**config.mk**
```make
export PLATFORM = ihp-sg13g2
export DESIGN_NAME = phase_sequencer
export DESIGN_NICKNAME = d
export VERILOG_FILES = /design/src/rtl/phase_sequencer.sv
export SDC_FILE = /design/constraint.sdc
export NUM_CORES = 1
export LEC_CHECK = 0
export ABC_AREA = 1
export BUFFER_PORTS_ARGS = -buffer_cell sg13g2_buf_2
export CAP_MARGIN = 20
export CORE_MARGIN = 22
export CORE_UTILIZATION = 50
export CTS_CLUSTER_DIAMETER = 40
export CTS_CLUSTER_SIZE = 7
export DETAILED_ROUTE_END_ITERATION = 10
export GPL_ROUTABILITY_DRIVEN = 0
export GPL_TIMING_DRIVEN = 0
export PLACE_DENSITY_LB_ADDON = 0.08
export SYNTH_ARGS = -nofsm -noshare
export SYNTH_HDL_FRONTEND = slang
export SYNTH_SLANG_ARGS = --single-unit
```
**constraint.sdc**
```tcl
create_clock -name clk -period 1.3 [get_ports clk]
set_input_delay 0.065 -clock clk [delete_from_list [all_inputs] [get_ports clk]]
set_output_delay 0.065 -clock clk [all_outputs]
set_load 0.05 [all_outputs]
```
**src/rtl/phase_sequencer.sv**
```systemverilog
// Fixed-time phase sequencer for a signal controller: a prescaler produces timing ticks, each
// phase dwells a parameterised number of ticks, and a latched pedestrian request may cut the
// main (phase 0) dwell short. Phase 3 is the phase that serves the pedestrian request.
module phase_sequencer #(
  parameter int unsigned TICK_DIV = 50000000,
  parameter int unsigned DWELL0   = 30,
  parameter int unsigned DWELL1   = 3,
  parameter int unsigned DWELL2   = 2,
  parameter int unsigned DWELL3   = 30,
  parameter int unsigned DWELL4   = 3,
  parameter int unsigned DWELL5   = 2,
  parameter int unsigned DWELL6   = 5,
  parameter int unsigned PED_CUT  = 5
) (
  input  logic       clk,
  input  logic       rst,
  input  logic       en,
  input  logic       ped_req,
  output logic [2:0] phase,
  output logic       tick,
  output logic       wrap,
  output logic [7:0] remain,
  output logic       ped_pend
);

  localparam int unsigned PcntW = (TICK_DIV > 2) ? $clog2(TICK_DIV) : 1;
  localparam logic [PcntW-1:0] PcntMax = PcntW'(TICK_DIV - 1);
  localparam logic [7:0] PedCut   = 8'(PED_CUT);
  localparam logic [7:0] PedCutM1 = 8'(PED_CUT - 1);

  logic [PcntW-1:0] pcnt_q, pcnt_d;
  logic [2:0]       phase_q, phase_d;
  logic [7:0]       remain_q, remain_d;
  logic             tick_q, tick_d;
  logic             wrap_q, wrap_d;
  logic             ped_pend_q, ped_pend_d;
  logic             tick_evt;

  // Dwell of a phase minus one, i.e. the value remain loads on phase entry.
  function automatic logic [7:0] dwell_m1(input logic [2:0] p);
    case (p)
      3'd1:    return 8'(DWELL1 - 1);
      3'd2:    return 8'(DWELL2 - 1);
      3'd3:    return 8'(DWELL3 - 1);
      3'd4:    return 8'(DWELL4 - 1);
      3'd5:    return 8'(DWELL5 - 1);
      3'd6:    return 8'(DWELL6 - 1);
      default: return 8'(DWELL0 - 1);
    endcase
  endfunction

  assign tick_evt = en && (pcnt_q == PcntMax);

  // Next-state: prescaler, phase/dwell countdown, pedestrian latch.
  always_comb begin
    pcnt_d     = pcnt_q;
    phase_d    = phase_q;
    remain_d   = remain_q;
    tick_d     = tick_evt;
    wrap_d     = 1'b0;
    ped_pend_d = ped_pend_q | ped_req;

    if (en) begin
      pcnt_d = tick_evt ? '0 : pcnt_q + 1'b1;
    end

    if (phase_q == 3'd7) begin
      // Unreachable encoding (upset): restart the cycle cleanly.
      phase_d  = 3'd0;
      remain_d = dwell_m1(3'd0);
    end else if (tick_evt) begin
      if (remain_q == 8'd0) begin
        if (phase_q == 3'd6) begin
          phase_d = 3'd0;
          wrap_d  = 1'b1;
        end else begin
          phase_d = phase_q + 3'd1;
        end
        remain_d = dwell_m1(phase_d);
      end else if (phase_q == 3'd0 && ped_pend_q && remain_q > PedCut) begin
        remain_d = PedCutM1;
      end else begin
        remain_d = remain_q - 8'd1;
      end
    end

    // Entering phase 3 serves the request, even one still asserted this cycle.
    if (phase_d == 3'd3 && phase_q != 3'd3) begin
      ped_pend_d = 1'b0;
    end
  end

  // State register with synchronous active-low reset.
  always_ff @(posedge clk) begin
    if (!rst) begin
      pcnt_q     <= '0;
      phase_q    <= 3'd0;
      remain_q   <= dwell_m1(3'd0);
      tick_q     <= 1'b0;
      wrap_q     <= 1'b0;
      ped_pend_q <= 1'b0;
    end else begin
      pcnt_q     <= pcnt_d;
      phase_q    <= phase_d;
      remain_q   <= remain_d;
      tick_q     <= tick_d;
      wrap_q     <= wrap_d;
      ped_pend_q <= ped_pend_d;
    end
  end

  assign phase    = phase_q;
  assign tick     = tick_q;
  assign wrap     = wrap_q;
  assign remain   = remain_q;
  assign ped_pend = ped_pend_q;

endmodule

```
==> results of run 1 <==
-- flip-flops by register name, indices dropped and copies added, names as in the netlist --
signal,cells
tick,1
pcnt_q,26
wrap,1
ped_pend,1
remain,8
phase,3
-- logic make-up after synthesis --
group           count (synthesis)  share of synthesized area [%]
flops                          40                           49.7
xor+xnor                        3                           1.10
other cells                     1                          0.184
simple gates                  150                           33.6
compound gates                 34                           8.51
buf+inv                        46                           6.90
-- area by class of cell --
cell class              instances  area (sq um)
plain buffers                   2          30.8
tie cells                      40           290
repair buffers                 85           711
fillers                       401          2300
clock buffers                  15           174
inverters                      44           285
flip-flops and latches         40          1990
multi-input cells             187          1890
-- worst register-to-register path, delay by kind of cell (launching register included) --
| kind | cells | stage delay [ns] |
|---|---|---|
| compound gates | 1 | 0.10 |
| flops | 1 | 0.20 |
| buf+inv | 1 | 0.08 |
| simple gates | 9 | 0.90 |
-- per-layer routing --
layer   up-vias  global-route usage [%]
Metal5        -                       0
Metal4        0                       0
Metal3       58                    8.57
Metal2      985                    15.2
Metal1     1180                       -
-- cells in the final DEF (no fill, tap or decap), types with 10 or more instances in the layout --
cell and instances:
a21oi_1 11, buf_1 67, buf_2 21, buf_4 10, dfrbpq_1 22, dfrbpq_2 18
inv_1 33, nand2_1 20, nand2_2 17, nand3_1 11, nor2_1 30, nor2_2 20
nor3_1 16, o21ai_1 14, tiehi 40
-- power breakdown --
group,switching [mW],internal (mW)
clock network,0.287,0.305
logic,0.0564,0.0214
registers,0.00326,1.65
total,0.347,1.98
-- worst max path at each step --
stage / start / end / slack [ns] / cells past startpoint
2_1_floorplan: remain[4] / remain[6] / 0.05 / 7
3_3_place_gp: pcnt_q[17] / phase[2] / -0.12 / 8
3_5_place_dp: en / pcnt_q[13] / -0.20 / 11
6_report: pcnt_q[5] / pcnt_q[22] / -0.1 / 11
4_1_cts: pcnt_q[0] / pcnt_q[25] / -0.09 / 11
5_1_grt: pcnt_q[5] / pcnt_q[25] / -0.21 / 11
-- stage by stage --
step                std cells  power (mW)
floorplan                 313        1.72
global placement          329        1.74
detailed placement        333        1.74
CTS                       374        2.33
global route              413        2.41
finish                    413        2.33
-- repair_timing --
item,CTS,global route
hold endpoints to repair,0,0
setup buffers,26,43
endpoints found under the setup margin,19,27
pin swaps,13,42
gates resized for setup,16,63
gates cloned,0,0
==> results.md, run 1 <==
- Peak VDD IR: 2770 uV
- Clock root buffer: buf_4
- Worst skew pair latency: 0.23 ns
- Dpl cell area: 0.00440 sq mm
- Violations in the final reports: negative setup slack
- Mean Syn Cell Area: 14.4 sq um
- Antenna violations before repair: 0
- Fin util: ~70%
- Cell count after synthesis: 274
- Tap cells: 0
- Vias in the first global route: 2,020
- Outcome: complete, but fails checks
- CTS buffer count: 9
- Global route overflow: 0
- Rows: 23
- CTS H-tree depth: 3
- Max-cap violations: 0
- TNS Setup: -0.858 ns
- Hold WS: 0.0417 ns
- Routed length on Metal4: 338 microns
- Hold path start: en
- Synth unique cells: 27
- Clock Tree Buf Depth: 2
- Final setup viols: 15
- Pre-CTS setup slack: -0.204 ns
- Ant diodes: 0
- # DRC: 0
- Crit. End Element: flip-flop
- Crit-path cells: nand2_2, nor2_2, nand3_1, nor3_2, nand3_1, nor2_2, nand2_2, buf_1, nor4_2, a21oi_1, nor2_1
- Wire length on Metal2: 4340 microns
- Area grow syn2layout: 36.4%
- GRT Overall Usage: under 10%
- Port bufs: 16
- Share of post-route cells with drive strength above 1: 29.1%
- Lkg Pwr: 165 nW
- HP Class: input port to flip-flop
- Post-CTS Hold Buffers: 0
- Worst Path Required: 1.41 ns
- Kind of critical path: flip-flop to flip-flop
- Wire length per cell: 19.0 microns
- Slew @ Worst Pin: 0.364 ns
- Crit path max-delay family: simple AND/OR/NAND/NOR gates
- Avg Vias per Cell: approximately 5.4
- Clock-pin slew on the worst setup and hold paths: about 0.040 ns
- Warnings, synthesis: 1
- Worst R2R Path Depth: 11
- Die area: 0.0176 sq mm
- Ys flop type: dfrbpq_1
- Initial DRC count: 127
- Initial Util: 51.3%
- Pwr dens: 433 mW/mm^2
- Vert. Die Dim: 133 microns
- Worst r2r dst: pcnt_q[22]
- Final hold vios: 0
- IO Pins: 18
- Final Skew: 0.00575 ns
- Area contributors post-synth: dfrbpq_1, nor2_1, inv_1
- Final Worst Setup Slack: -0.0989 ns
- Slew Viols, Final: 0
- First-pass GRT wire length: 11,500 microns
- Max-fanout violation count: 0
- Critical path startpoint category: flip-flop
- Slew HR: 85.5%
- Hold endpoint: pcnt_q[23]
- CP Buf/Inv Count: 1
- Highest metal used: Metal4
- Fmax: 0.715 GHz
- Crit path DAT: 1.51 ns
- Tmin final: around 1.4 ns
- CP max FO: 3
- CTS tree: done
- Pre-Repair DR Iteration Count: 4
- Pin count of the biggest net entering global routing: 9
- Final cycle utilization of the critical path: 108%
- Post-layout instance area: approximately 0.0054 sq mm
- Yosys top cell by area: dfrbpq_1
- Via Count: around 2,200
- Total wire length: between 7000 and 8000 microns
- FF-to-FF Start: pcnt_q[5]
- Most frequent cells after synthesis: inv_1, nor2_1, dfrbpq_1
- Die width: 133 microns
- Share of the synthesized area in the top cell type: 49.7%
- Post-detail-place hpwl: approximately 4900 microns
- Register area share after synthesis: 49.7%
- Hold depth: 3
- Max stage delay on crit path: ~0.20 ns
- Clock net sink count: 40
- Slowest cell on the critical path: dfrbpq_2
- Seq cells post-synth: 40
- RSZ-0062 raised after global routing: true
- Remaining antenna violation count after routing: 0
- Worst reg2reg setup slack: -0.1 ns
- Synth Cell Area: 0.00394 sq mm
- Core Area: 0.00768 sq mm
- Total Nets Final: a little over 400
- DR WL Metal3: 3160 microns
Note: power is estimated with default switching activity, not from simulation.
==> run 2: changes to the inputs <==
--- a/config.mk
+++ b/config.mk
@@ -6,7 +6,7 @@
 export NUM_CORES = 1
 export LEC_CHECK = 0
 export ABC_AREA = 1
-export BUFFER_PORTS_ARGS = -buffer_cell sg13g2_buf_2
+export BUFFER_PORTS_ARGS = -buffer_cell sg13g2_buf_1
 export CAP_MARGIN = 20
 export CORE_MARGIN = 22
 export CORE_UTILIZATION = 50
==> run 2 against run 1 <==
Against the previous run:
- the flow still finishes with violations (negative setup slack)
- cell count is 6.3% lower
- sequential power barely moved
- first-iteration DRC count fell by 30%
- flip-flop and latch count is the same
- worst hold slack better by 0.0096 ns
- via count down 6.3%
- core utilization decreased by 5.0 points
- clock skew rose by 0.00050 ns
- count of clock-buffer cells in the layout unchanged
- cell area fell by 7.1%
- clock power about the same
- fmax down 1.7%
- critical endpoint is now pcnt_q[20]
==> results.md, run 2 (synthesized netlist as in run 1, its figures left out) <==
- Violations in the final reports: negative setup slack
- Core Area: 0.00768 sq mm (unchanged)
- Slew Viols, Final: 0 (unchanged)
- Worst skew pair latency: 0.23 ns (about the same)
- Slew @ Worst Pin: 0.286 ns (-0.0777 ns)
- Pre-CTS setup slack: -0.241 ns (-0.0375 ns)
- Kind of critical path: flip-flop to flip-flop
- Worst Path Required: 1.40 ns (about the same)
- Commonest non-fill, non-tap cell in the layout: buf_1
- Critical path startpoint category: flip-flop
- Clock-pin slew on the worst setup and hold paths: 0.04 ns (about the same)
- Max-cap violations: 0 (unchanged)
- Outcome: complete, but fails checks
- Initial Util: 51.3% (unchanged)
- Vias in the first global route: 2,051 (+1.5%)
- Max-fanout violation count: 0 (unchanged)
- Area grow syn2layout: 26.7%
- IO Pins: 18 (unchanged)
- Most frequent cells in the layout: buf_1, tiehi, inv_1, nor2_1, dfrbpq_1
- Setup crit end: pcnt_q[20]
- Placed cell count: 333 (unchanged)
- HP Class: input port to flip-flop
- Tap cells: 0 (unchanged)
- First-pass GRT wire length: 11,600 microns (+0.88%)
- Clock net sink count: 40 (unchanged)
- Crit. End Element: flip-flop
- Avg Vias per Cell: 5.38 (about the same)
- Fmax: 0.703 GHz (-1.7%)
- Total Nets Final: 387 (-6.3%)
- CP max FO: 3 (unchanged)
- Worst reg2reg setup slack: -0.12 ns (-0.02 ns)
- Ant diodes: 0 (unchanged)
- Pin count of the biggest net entering global routing: 9 (unchanged)
- Slew HR: 88.6% (+3.1 points)
- Pwr dens: 465 mW/mm^2 (+7.5%)
- Remaining antenna violation count after routing: 0 (unchanged)
- Global route overflow: 0 (unchanged)
- Total wire length: 7250 microns (-7.5%)
- Crit path DAT: 1.52 ns (about the same)
- Share of post-route cells with drive strength above 1: 19.4% (-9.7 points)
- Final setup viols: 11 (-4)
- Clock Tree Buf Depth: 2 (unchanged)
- Largest Register: pcnt_q
- Port bufs: 16 (unchanged)
- Final hold vios: 0 (unchanged)
- Initial DRC count: 89 (-30%)
- TNS Setup: -0.675 ns (+0.183 ns)
- Final instance count without filler cells: 387 (-6.3%)
- RSZ-0062 raised after global routing: true
- Tmin final: 1.42 ns (+0.0246 ns)
- CTS tree: done
- Max FFs per register: 26 (unchanged)
- Die width: 133 microns (unchanged)
- Pre-Repair DR Iteration Count: 4 (unchanged)
- Clock root buffer: buf_4
- CTS buffer count: 9 (unchanged)
- Post-CTS Hold Buffers: 0 (unchanged)
- CTS H-tree depth: 3 (unchanged)
- CP Launch Point: pcnt_q[5]
- Peak VDD IR: 4530 uV (+64%)
- Via Count: 2,083 (-6.3%)
- Vert. Die Dim: 133 microns (unchanged)
- # DRC: 0 (unchanged)
- GRT Overall Usage: 5.72% (-0.017 points)
- Final cycle utilization of the critical path: 109% (+1.9 points)
- Rows: 23 (unchanged)
- Worst R2R Path Depth: 12 (+1)
- Worst r2r dst: pcnt_q[20]
- Final Worst Setup Slack: -0.123 ns (-0.0246 ns)
- Post-detail-place hpwl: 5070 microns (+2.6%)
- Lkg Pwr: 180 nW (+9.4%)
- FF-to-FF Start: pcnt_q[5]
- Die area: 0.0176 sq mm (unchanged)
- Final Skew: 0.00625 ns (+0.000501 ns)
- Antenna violations before repair: 0 (unchanged)
- Wire length per cell: 18.7 microns (-1.3%)
==> run 2: per-layer routing <==
metal	up-vias	global-route usage, %	routed length, microns
Metal2	931	15.1	3960
Metal5	-	0	0
Metal3	37	8.61	3080
Metal4	0	0	207
Metal1	1115	-	-
==> run 2: power breakdown <==
group          internal [mW]  total [mW]  switching (mW)
Sequential              1.65        1.66         0.00330
Clock                  0.306       0.596           0.290
Combinational         0.0187      0.0725          0.0537
Total                   1.98        2.32           0.347
==> run 2: final cells by class <==
cell class	count	area [sq um]
clock buffers	15	174
flip-flops and latches	40	1980
plain buffers	2	30.8
inverters	44	254
multi-input cells	187	1830
fillers	428	2680
repair buffers	59	435
tie cells	40	290
==> run 2: repair_timing <==
action	4_1_cts	5_1_grt
resized for setup	12	30
setup buffers	18	25
setup endpoints to repair	20	28
pin swaps	12	24
==> run 2: how the worst min path moves through the flow <==
stage	cells past startpoint	startpoint	to
floorplan	2	rst	phase[1]
global placement	2	en	pcnt_q[13]
detailed placement	3	ped_req	ped_pend
CTS	3	ped_req	ped_pend
global route	3	ped_req	ped_pend
finish	3	ped_req	ped_pend
==> run 2: worst max-delay path, stage by stage, from the launching register on <==
cell	delay, ns
dfrbpq_2	0.19
nand2_2	0.06
nor2_2	0.09
nand3_1	0.13
nor3_2	0.11
nand3_1	0.13
nor2_2	0.10
nand2_2	0.08
nor2_2	0.07
buf_2	0.10
buf_1	0.08
a21oi_2	0.06
nor3_2	0.09
==> run 2: metrics by stage <==
step / instance area (sq um) / power (mW) / hold WS (ns) / util, %
5_1_grt: 5000 / 2.40 / 0.0398 / 65.1
2_1_floorplan: 4230 / 1.72 / 0.151 / -
4_1_cts: 4720 / 2.34 / 0.0369 / 61.5
3_3_place_gp: 4350 / 1.73 / 0.257 / 56.6
3_5_place_dp: 4370 / 1.74 / 0.273 / 57.0
6_report: 5000 / 2.32 / 0.0513 / 65.1
